<file path="src/rtl/forward_hazard_unit.sv">
// rtl/forward_hazard_unit.sv - EX operand forwarding and load-use stall control
//
// Purpose: selects the ALU operand sources in EX. Stalls IF/ID and bubbles ID/EX
//          for LOAD_LAT cycles when a load result is consumed in ID.
//          A taken-branch flush aborts a pending stall.
//          Optional macro FWD_WB_BYPASS_EN enables the WB-to-decode bypass.
// Parameters: REG_ADDR_W register specifier width, LOAD_LAT stall cycles per
//          hazard (1..7), CNT_W stall-cycle counter width.
// Inputs:  clk, rst (async active-high), ID specifiers/qualifiers, ID/EX,
//          EX/MEM and MEM/WB destinations, flush.
// Outputs: fwd_a/fwd_b operand selects, stall, bubble, byp_rs/byp_rt,
//          stall_cycles saturating counter.
module forward_hazard_unit #(
    parameter int REG_ADDR_W = 5,
    parameter int LOAD_LAT   = 1,
    parameter int CNT_W      = 16
) (
    input  logic                  clk,
    input  logic                  rst,
    input  logic                  id_valid,
    input  logic [REG_ADDR_W-1:0] id_rs,
    input  logic [REG_ADDR_W-1:0] id_rt,
    input  logic                  id_uses_rs,
    input  logic                  id_uses_rt,
    input  logic [REG_ADDR_W-1:0] ex_rs,
    input  logic [REG_ADDR_W-1:0] ex_rt,
    input  logic [REG_ADDR_W-1:0] ex_rd,
    input  logic                  ex_regwrite,
    input  logic                  ex_memread,
    input  logic [REG_ADDR_W-1:0] mem_rd,
    input  logic                  mem_regwrite,
    input  logic [REG_ADDR_W-1:0] wb_rd,
    input  logic                  wb_regwrite,
    input  logic                  flush,
    output logic [1:0]            fwd_a,
    output logic [1:0]            fwd_b,
    output logic                  stall,
    output logic                  bubble,
    output logic                  byp_rs,
    output logic                  byp_rt,
    output logic [CNT_W-1:0]      stall_cycles
);

    typedef enum logic {IDLE, WAIT} state_t;

    // First cycle of each stall is spent in IDLE, so WAIT covers LOAD_LAT-1 cycles.
    localparam logic [2:0] CNT_INIT = (LOAD_LAT > 1) ? 3'(LOAD_LAT - 2) : 3'd0;

    state_t            state_q, state_d;
    logic [2:0]        cnt_q, cnt_d;
    logic [CNT_W-1:0]  stall_cycles_q, stall_cycles_d;
    logic              hazard;
    logic              stall_raw;
    logic [1:0]        fwd_a_raw, fwd_b_raw;
    logic              byp_rs_raw, byp_rt_raw;

    function automatic logic [1:0] fwd_sel(input logic [REG_ADDR_W-1:0] src,
                                           input logic [REG_ADDR_W-1:0] m_rd,
                                           input logic                  m_we,
                                           input logic [REG_ADDR_W-1:0] w_rd,
                                           input logic                  w_we);
        // EX/MEM is younger than MEM/WB, so it is checked first.
        if (m_we && (m_rd != '0) && (m_rd == src))
            return 2'd2;
        else if (w_we && (w_rd != '0) && (w_rd == src))
            return 2'd1;
        else
            return 2'd0;
    endfunction

    always_comb begin
        fwd_a_raw = fwd_sel(ex_rs, mem_rd, mem_regwrite, wb_rd, wb_regwrite);
        fwd_b_raw = fwd_sel(ex_rt, mem_rd, mem_regwrite, wb_rd, wb_regwrite);
    end

`ifdef FWD_WB_BYPASS_EN
    always_comb begin
        byp_rs_raw = wb_regwrite && (wb_rd != '0) && (wb_rd == id_rs) && id_uses_rs;
        byp_rt_raw = wb_regwrite && (wb_rd != '0) && (wb_rd == id_rt) && id_uses_rt;
    end
`else
    // Register file writes in the first half-cycle, so decode never needs a bypass.
    always_comb begin
        byp_rs_raw = 1'b0;
        byp_rt_raw = 1'b0;
    end
`endif

    always_comb begin
        hazard = id_valid && ex_memread && ex_regwrite && (ex_rd != '0) &&
                 ((id_uses_rs && (id_rs == ex_rd)) || (id_uses_rt && (id_rt == ex_rd)));
    end

    always_comb begin
        state_d   = state_q;
        cnt_d     = cnt_q;
        stall_raw = 1'b0;
        case (state_q)
            IDLE: begin
                if (hazard && !flush) begin
                    stall_raw = 1'b1;
                    if (LOAD_LAT > 1) begin
                        state_d = WAIT;
                        cnt_d   = CNT_INIT;
                    end
                end
            end
            WAIT: begin
                // EX already holds the bubble here, so the hazard term is ignored.
                stall_raw = 1'b1;
                if (flush || (cnt_q == 3'd0))
                    state_d = IDLE;
                else
                    cnt_d = cnt_q - 3'd1;
            end
            default: state_d = IDLE;
        endcase
    end

    always_comb begin
        stall_cycles_d = stall_cycles_q;
        if (stall_raw && (stall_cycles_q != '1))
            stall_cycles_d = stall_cycles_q + 1'b1;
    end

    always_ff @(posedge clk or posedge rst) begin
        if (rst) begin
            state_q        <= IDLE;
            cnt_q          <= 3'd0;
            stall_cycles_q <= '0;
        end else begin
            state_q        <= state_d;
            cnt_q          <= cnt_d;
            stall_cycles_q <= stall_cycles_d;
        end
    end

    // Every output reads zero while reset is held, combinational ones included.
    always_comb begin
        fwd_a        = rst ? 2'd0 : fwd_a_raw;
        fwd_b        = rst ? 2'd0 : fwd_b_raw;
        stall        = !rst && stall_raw;
        bubble       = !rst && stall_raw;
        byp_rs       = !rst && byp_rs_raw;
        byp_rt       = !rst && byp_rt_raw;
        stall_cycles = rst ? '0 : stall_cycles_q;
    end

endmodule

</file>
<file path="config.mk">
export PLATFORM = ihp-sg13g2
export DESIGN_NAME = forward_hazard_unit
export DESIGN_NICKNAME = d
export VERILOG_FILES = /design/src/rtl/forward_hazard_unit.sv
export SDC_FILE = /design/constraint.sdc
export NUM_CORES = 1
export LEC_CHECK = 0
export BUFFER_PORTS_ARGS = -buffer_cell sg13g2_buf_2
export CAP_MARGIN = 10
export CORE_UTILIZATION = 50
export CTS_CLUSTER_SIZE = 8
export DETAILED_ROUTE_END_ITERATION = 8
export PLACE_DENSITY = 0.82
export RECOVER_POWER = 50
export SYNTH_ARGS = -nofsm -noshare
export SYNTH_HDL_FRONTEND = slang
export SYNTH_SLANG_ARGS = --single-unit
</file>
<file path="constraint.sdc">
create_clock -name clk -period 1.5 [get_ports clk]
set_input_delay 0.225 -clock clk [delete_from_list [all_inputs] [get_ports clk]]
set_output_delay 0.225 -clock clk [all_outputs]
set_load 0.02 [all_outputs]
</file>
==> impl_metrics.yaml, run 1 <==
logic_synthesis:
  synth_seq_cells: 20
  synth.distinct_cells: 27
  yosysWarnings: 1
  synth_compound_area_frac: 0.0390
  yosysSeqAreaShare: 0.377
  synthCells: 173
  synth_simple_gate_area_frac: 0.293
  synth.largest_area_cell: "dfrbpq_1"
  synth.avg_cell_area_um2: 15.0
  yosys-top-cells-area: "dfrbpq_1 38%, xor2_1 16%, xnor2_1 8.4%"
  synth_area_um2: 2600
  synth_top_area_frac: 0.377
  synth_comb_area_leader: "simple AND/OR/NAND/NOR gates"
  synth_xor_area_frac: 0.240
  synthMuxAreaShare: 0.00697
clock_network:
  cts_tree: "built"
  cts_buffers: 5
  insertion_delay_ns: 0.19
  cts.htree.levels: 2
  cts_hold_buf: 0
  cts.sinks: 20
  root_buffer: "buf_4"
  clk_pin_slew_ns: 0.04
  post-cts-setup-buffers: 0
  post_cts_resized: 0
  cts_max_path_buffers: 2
sta:
  drv_fanout: 0
  finalClockSkew_ns: 0.00274
  drv_slew: 0
  finalSetupViolCount: 0
  max_freq_mhz: 737
  fin_tns_setup_ns: 0
  hold_viol: 0
  fin_crit_sh: 0.905
  rsz0062_at_grt: "no"
  slew_headroom: 0.914
  min_period_ns: 1.36
  holdWs_ns: 0.270
  worst_pin_slew_ns: 0.217
min_path:
  min-delay-start: "flush"
  min_to: "state_q"
  hold-path-cell-count: 4
  holdCritPathClass: "input port to flop"
worst_setup_path:
  path_cells: "buf_2 > xor2_1 > nor4_1 > a22oi_1 > o21ai_1 > and2_1 > buf_2"
  timing.rr.start: "stall_cycles_q[11]"
  worst_path_max_delay_cell: "nor4_1"
  critPathCaptureType: "output port"
  rrSetupSlack_ns: 0.20
  rr_endpoint: "stall_cycles_q[7]"
  worstPathArrival_ns: 1.13
  required_ns: 1.27
  critPathKind: "input port to output port"
  cp-start-kind: "input port"
  cp_max_fo: 3
  critical_path.most_common_cell: "buf_2"
  reg2regPathDepth: 8
  cp_slowest_stage_delay_ns: 0.21
drt:
  ant_nets: 0
  wl_per_cell_um: 21.9
  drtIter0Drc: 68
  viasPerCell: 5.47
  drc_errors: 0
  drt_wl_total_um: 5500
  vias: 1373
  firstDrtPassIters: 4
layout:
  syn2layout_area_growth_pct: 26.8
  nNetsFinal: 298
  diodes: 0
  mostFrequentLayoutCells: "58 x buf_2, 28 x xor2_1, 20 x dfrbpq_1, 19 x buf_1, 18 x nor2_1"
  drive_gt1_frac: 0.263
  final_area_um2: 3300
  final_common_cell: "buf_2"
power:
  p_sw_frac: 0.166
  internal-power_uw: 902
  power_frac_clock: 0.215
  powerDensity_nw_per_um2: 328
  power.share.sequential: 0.658
  p_sw_uw: 180
  ir_drop_mv: 2.22
  power_frac_comb: 0.127
  p_leak_nw: 117
global_routing:
  gr-total-overflow: 0
  grt_max_degree: 9
  grt_pass1_wl_um: 8710
  globalRouteTotalUtil: 0.0700
  grt_pass1_vias: 1415
  antenna_found_initial: 0
floorplanning:
  initial_core_util: 0.535
  tap_cells: 0
  dieWidth_um: 107
  rows: 18
  fp.coreArea_um2: 4870
  die_y_um: 107
  die-area_um2: 11500
  ioPinCount: 69
placed_design:
  dpl-instance-area_um2: 3240
  port_buffers: 66
  routabilityCongestion: 0.565
  post-dp-hpwl_um: 4880
job:
  max_cap_violations: 0
run_status:
  outcome: "finished clean"
-- registers in the layout (all words and copies together), names as in the netlist --
register,flops
cnt_q,3
state_q,1
stall_cycles_q,16
-- layout make-up --
cell class,count,area [µm²]
Clock buffer,5,72.6
Sequential cell,20,980
Timing Repair Buffer,78,679
Tie cell,2,14.5
Fill cell,247,1570
Multi-Input combinational cell,137,1510
Inverter,9,49.0
-- worst max path at each step --
stage                         from                end  slack [ns]  cells after the start
after global routing      ex_rd[4]             bubble        0.06                      7
after CTS                 ex_rd[4]             bubble        0.16                      7
after floorplan                rst           fwd_a[0]        0.07                      5
after global placement    ex_rd[3]  stall_cycles_q[7]        0.10                      9
after detailed placement  ex_rd[4]  stall_cycles_q[7]        0.04                      9
final                     ex_rd[4]              stall        0.14                      7
-- power groups by stage --
stage	clock network (mW)	registers, mW	logic [mW]
4_1_cts	0.236	0.712	0.139
3_3_place_gp	0	0.720	0.136
6_report	0.233	0.712	0.137
5_1_grt	0.260	0.712	0.151
3_5_place_dp	0	0.720	0.138
2_1_floorplan	0	0.720	0.0687
-- Yosys cell counts (all sizes together) --
| cell | number |
|---|---|
| nor2 | 18 |
| nand2b | 1 |
| and2 | 6 |
| nor2b | 15 |
| a21o | 1 |
| a22oi | 1 |
| nand2 | 9 |
| buf | 6 |
| nor3 | 10 |
| mux2 | 1 |
| nand3 | 6 |
| nor4 | 8 |
| or4 | 2 |
| and4 | 1 |
| xor2 | 28 |
| or2 | 1 |
| nand4 | 5 |
| inv | 9 |
| a221oi | 1 |
| a21oi | 3 |
| nand3b | 1 |
| tielo | 1 |
| xnor2 | 15 |
| dfrbpq | 20 |
| o21ai | 4 |
-- worst max-delay path: cells and delay by family --
family	cells	cell delay [ns]
xor gates and xnor gates	1	0.11
AOI/OAI and AO/OA	2	0.27
and+or+nand+nor	2	0.34
buffers and inverters	2	0.19
-- metal layers --
metal   track usage  share of wire  routed length (µm)
Metal4            0          0.027                 148
Metal3        0.103           0.41                2270
Metal5            0              0                   0
Metal2        0.188           0.56                3080
-- cell families (layout without fill, tap and decap cells) --
group           count (synthesis)  in the layout
compound gates                 10             10
xor+xnor                       43             43
buf+inv                        15             92
flops                          20             20
mux                             1              1
other cells                     1              2
simple gates                   83             83
-- metrics by stage --
stage                     instances  worst slack (ns)  power, mW  utilization
after floorplan                 174            0.0718      0.789            -
after global placement          246             0.103      0.857        0.667
after detailed placement        246            0.0411      0.859        0.667
after CTS                       251             0.160       1.09        0.682
after global routing            251            0.0600       1.12        0.678
final                           251             0.142       1.08        0.678
No activity file was read; power rests on OpenSTA's default activity.
==> inputs of run 2 (changes only) <==
--- a/config.mk
+++ b/config.mk
@@ -11,4 +11,5 @@
 export CTS_CLUSTER_SIZE = 8
 export DETAILED_ROUTE_END_ITERATION = 8
+export GPL_ROUTABILITY_DRIVEN = 0
 export PLACE_DENSITY = 0.82
 export RECOVER_POWER = 50
==> constraint.sdc (replaced) <==
create_clock -name clk -period 1.5 [get_ports clk]
set_input_delay 0.3 -clock clk [delete_from_list [all_inputs] [get_ports clk]]
set_output_delay 0.3 -clock clk [all_outputs]
set_load 0.02 [all_outputs]
==> run 2 against run 1 <==
Compared with the run above: sequential share of layout area fell by 0.21 points; combinational power up 4%; sequential power about the same; global-route usage is 0.18 points higher; first-iteration DRC count fell by 13%; worst setup slack lost 0.044 ns; total power up 0.41%; clock skew increased by 0.00055 ns; final cell count down 0.80%; count of clock-buffer cells in the layout did not move.
==> impl_metrics.yaml, run 2 (synthesis results as in run 1) <==
clock_network:
  cts.sinks: 20
  cts_max_path_buffers: 2
  clk_pin_slew_ns: 0.04
  cts_tree: "built"
  cts_buffers: 5
  insertion_delay_ns: 0.18
  root_buffer: "buf_4"
  cts.htree.levels: 2
sta:
  drv_slew: 0
  max_freq_mhz: 713
  finalSetupViolCount: 0
  slew_headroom: 0.902
  rsz0062_at_grt: "no"
  fin_crit_sh: 0.935
  fin_tns_setup_ns: 0
  drv_fanout: 0
  min_period_ns: 1.40
  finalClockSkew_ns: 0.00329
  worst_pin_slew_ns: 0.245
  setup_ws_ns: 0.0978
  hold_viol: 0
worst_setup_path:
  critPathKind: "input port to output port"
  critPathCaptureType: "output port"
  worstPathArrival_ns: 1.10
  cp-start-kind: "input port"
  required_ns: 1.20
  reg2regPathDepth: 8
  cp_max_fo: 3
drt:
  metal2Wirelength_um: 3170
  wl_metal3_um: 2550
  viasPerCell: 5.34
  drtIter0Drc: 59
  wl_per_cell_um: 23.2
  drt_wl_total_um: 5790
  vias: 1330
  dr_wl_metal4_um: 61
  firstDrtPassIters: 4
  top_layer: "Metal4"
  drc_errors: 0
  ant_nets: 0
floorplanning:
  initial_core_util: 0.535
  die_y_um: 107
  dieWidth_um: 107
  die-area_um2: 11500
  ioPinCount: 69
  fp.coreArea_um2: 4870
  tap_cells: 0
  rows: 18
power:
  power_frac_clock: 0.214
  power.share.sequential: 0.656
  internal-power_uw: 903
  p_leak_nw: 113
  power_frac_comb: 0.131
  p_sw_uw: 184
  ir_drop_mv: 2.99
  p_sw_frac: 0.169
  powerDensity_nw_per_um2: 327
global_routing:
  grt_max_degree: 9
  grt_pass1_wl_um: 8880
  gr-total-overflow: 0
  antenna_found_initial: 0
  grt_pass1_vias: 1419
  globalRouteTotalUtil: 0.0718
layout:
  mostFrequentLayoutCells: "59 x buf_2, 28 x xor2_1, 20 x dfrbpq_1, 18 x nor2_1, 16 x buf_1"
  syn2layout_area_growth_pct: 27.8
  top_register: "stall_cycles_q"
  final_common_cell: "buf_2"
  nNetsFinal: 296
  diodes: 0
  top_regs: "stall_cycles_q: 16 flops, cnt_q: 3 flops, state_q: 1 flops"
  largest_reg_flops: 16
  drive_gt1_frac: 0.289
min_path:
  holdCritPathClass: "flop to flop"
  hold-path-cell-count: 1
placed_design:
  post-dp-hpwl_um: 4980
  port_buffers: 66
  dp_slack_ns: 0.0358
run_status:
  outcome: "finished clean"
job:
  max_cap_violations: 0
[run 2: cell types whose count changed in the layout (fill, tap and decap cells not counted), sizes merged]
cell / previous run / this run
buf: 83 / 81
[run 2: final timing paths]
check	start	end	slack [ns]
worst max-delay path	ex_rd[3]	stall	0.1
worst min-delay path	stall_cycles_q[12]	stall_cycles_q[12]	0.29
worst max register to register	stall_cycles_q[6]	stall_cycles_q[5]	0.15
worst min register to register	stall_cycles_q[12]	stall_cycles_q[12]	0.29
max in group asynchronous	rst	stall_cycles_q[11]	0.69
min in group asynchronous	rst	stall_cycles_q[2]	0.39
[run 2: power by group through the flow]
stage	sequential, mW	combinational, mW	clock (mW)
2_1_floorplan	0.720	0.0694	0
3_5_place_dp	0.721	0.139	0
4_1_cts	0.712	0.140	0.238
3_3_place_gp	0.720	0.136	0
5_1_grt	0.712	0.156	0.261
6_report	0.713	0.142	0.232
[run 2: cell type report]
| cell class | count | area (µm²) |
|---|---|---|
| Fill cell | 258 | 1540 |
| Sequential cell | 20 | 980 |
| Inverter | 9 | 50.8 |
| Tie cell | 2 | 14.5 |
| Multi-Input combinational cell | 137 | 1540 |
| Timing Repair Buffer | 76 | 666 |
| Clock buffer | 5 | 72.6 |
[run 2: through the flow]
stage	util	cell area [µm²]	instances	hold slack, ns	power (mW)
5_1_grt	0.683	3320	249	0.311	1.13
3_3_place_gp	0.667	3240	244	0.280	0.856
6_report	0.683	3320	249	0.291	1.09
4_1_cts	0.682	3320	249	0.293	1.09
2_1_floorplan	-	2620	174	0.264	0.789
3_5_place_dp	0.667	3240	244	0.282	0.860
[run 2: timing repair]
action	in CTS	in global routing
setup buffers	0	0
hold buffers	0	0
endpoints found under the setup margin	0	2
endpoints found under the hold margin	0	0
resized for setup	0	2
[run 2: worst max-delay path, stage by stage]
cell and delay [ns]:
buf_2 0.08, xor2_1 0.11, nor4_2 0.16, a22oi_1 0.10
o21ai_1 0.11, and2_2 0.13, buf_2 0.10
[run 2: routing by layer]
layer	vias to the layer above	GRT usage
Metal5	-	0
Metal4	0	0
Metal3	12	0.112
Metal2	576	0.183
Metal1	742	-
==> inputs of run 3 (changes only) <==
==> constraint.sdc (replaced) <==
create_clock -name clk -period 1.5 [get_ports clk]
set_input_delay 0.075 -clock clk [delete_from_list [all_inputs] [get_ports clk]]
set_output_delay 0.075 -clock clk [all_outputs]
set_load 0.02 [all_outputs]
==> run 3 against run 2 <==
Compared with the run above: sequential power about the same; via count up 1.2%; clock power about the same; count of clock-buffer cells in the layout unchanged; critical path depth unchanged; worst setup slack better by 0.049 ns; clock skew about the same; die area unchanged; combinational power down 4%; worst hold slack worse by 0.17 ns; utilization down 1.2 points; routed wire length down 6.6%.
==> impl_metrics.yaml, run 3 (synthesis results as in run 1) <==
floorplanning:
  rows: 18
  ioPinCount: 69
  tap_cells: 0
  dieWidth_um: 107
  die-area_um2: 11500
  fp.coreArea_um2: 4870
  die_y_um: 107
  initial_core_util: 0.535
placed_design:
  post-dp-hpwl_um: 4720
  dpl-instance-area_um2: 3210
  port_buffers: 66
drt:
  drt_wl_total_um: 5400
  firstDrtPassIters: 4
  viasPerCell: 5.45
  wl_per_cell_um: 21.9
  drtIter0Drc: 81
  metal2Wirelength_um: 2830
  ant_nets: 0
  wl_metal3_um: 2450
  drc_errors: 0
  dr_wl_metal4_um: 124
  vias: 1346
layout:
  drive_gt1_frac: 0.263
  diodes: 0
  top_regs: "stall_cycles_q: 16 flops, cnt_q: 3 flops, state_q: 1 flops"
  syn2layout_area_growth_pct: 25.5
  final_area_um2: 3260
  nNetsFinal: 294
  mostFrequentLayoutCells: "58 x buf_2, 28 x xor2_1, 20 x dfrbpq_1, 18 x nor2_1, 16 x buf_1"
  top_register: "stall_cycles_q"
  final_common_cell: "buf_2"
  largest_reg_flops: 16
worst_setup_path:
  required_ns: 1.56
  cp-start-kind: "flop"
  cp.buffers_inverters: 1
  critPathCaptureType: "flop"
  cp_max_fo: 7
  rrSetupSlack_ns: 0.15
  worstPathArrival_ns: 1.41
  cp_top_family: "simple AND/OR/NAND/NOR gates"
  path_cells: "nand4_1 > nor4_1 > nand2_1 > nand3b_1 > buf_1 > nor3_1 > xor2_1"
  worst_path_max_delay_cell: "nor4_1"
  cp_slowest_stage_delay_ns: 0.26
  critPathKind: "flop to flop"
clock_network:
  cts_max_path_buffers: 2
  clk_pin_slew_ns: 0.04
  cts_tree: "built"
  post_cts_resized: 0
  cts.htree.levels: 2
  cts_hold_buf: 0
  insertion_delay_ns: 0.18
  cts.sinks: 20
  root_buffer: "buf_4"
  cts_buffers: 5
  post-cts-setup-buffers: 0
global_routing:
  grt_pass1_wl_um: 8650
  globalRouteTotalUtil: 0.0691
  antenna_found_initial: 0
  gr-total-overflow: 0
  grt_pass1_vias: 1417
  grt_max_degree: 9
power:
  powerDensity_nw_per_um2: 331
  ir_drop_mv: 2.56
  p_leak_nw: 114
job:
  max_cap_violations: 0
sta:
  finalClockSkew_ns: 0.00337
  fin_tns_setup_ns: 0
  worst_pin_slew_ns: 0.254
  min_period_ns: 1.35
  finalSetupViolCount: 0
  fin_crit_sh: 0.902
  drv_slew: 0
  rsz0062_at_grt: "no"
  slew_headroom: 0.899
  max_freq_mhz: 739
  drv_fanout: 0
  hold_viol: 0
run_status:
  outcome: "finished clean"
min_path:
  holdCritPathClass: "input port to flop"
-- run 3: worst min-delay path: stages --
cell and delay (ns):
buf_2 0.05, inv_1 0.03, nand2_1 0.07, nor2_1 0.05
-- run 3: final timing paths --
path | endpoint | from | cells past startpoint
max reg2reg | stall_cycles_q[6] | stall_cycles_q[6] | 7
max in group asynchronous | cnt_q[1] | rst | 4
min reg2reg | stall_cycles_q[3] | stall_cycles_q[3] | 1
min in group asynchronous | stall_cycles_q[3] | rst | 2
max | stall_cycles_q[6] | stall_cycles_q[6] | 7
min | state_q | flush | 4
-- run 3: final cells by class --
type | count | area (µm²)
Multi-Input combinational cell | 137 | 1510
Inverter | 9 | 49.0
Fill cell | 273 | 1600
Timing Repair Buffer | 74 | 642
Sequential cell | 20 | 980
Tie cell | 2 | 14.5
Clock buffer | 5 | 72.6
-- run 3: per-stage QoR --
step	utilization	power (mW)	hold slack (ns)	setup WS (ns)	std cells
global placement	0.659	0.856	0.277	0.162	242
finish	0.671	1.08	0.125	0.147	247
global route	0.671	1.12	0.117	0.0229	247
CTS	0.674	1.09	0.118	0.154	247
detailed placement	0.659	0.859	0.286	0.144	242
floorplan	-	0.788	0.235	0.182	174
-- run 3: per-layer routing --
metal | GRT usage | up-vias | part of all wire
Metal3 | 0.113 | 34 | 0.45
Metal1 | - | 737 | -
Metal5 | 0 | - | 0
Metal4 | 0.000857 | 0 | 0.023
Metal2 | 0.169 | 575 | 0.52
-- run 3: power by group --
part	internal, mW	total [mW]	switching, mW
clock network	0.122	0.230	0.107
registers	0.710	0.713	0.00281
logic	0.0701	0.137	0.0669
total	0.902	1.08	0.177
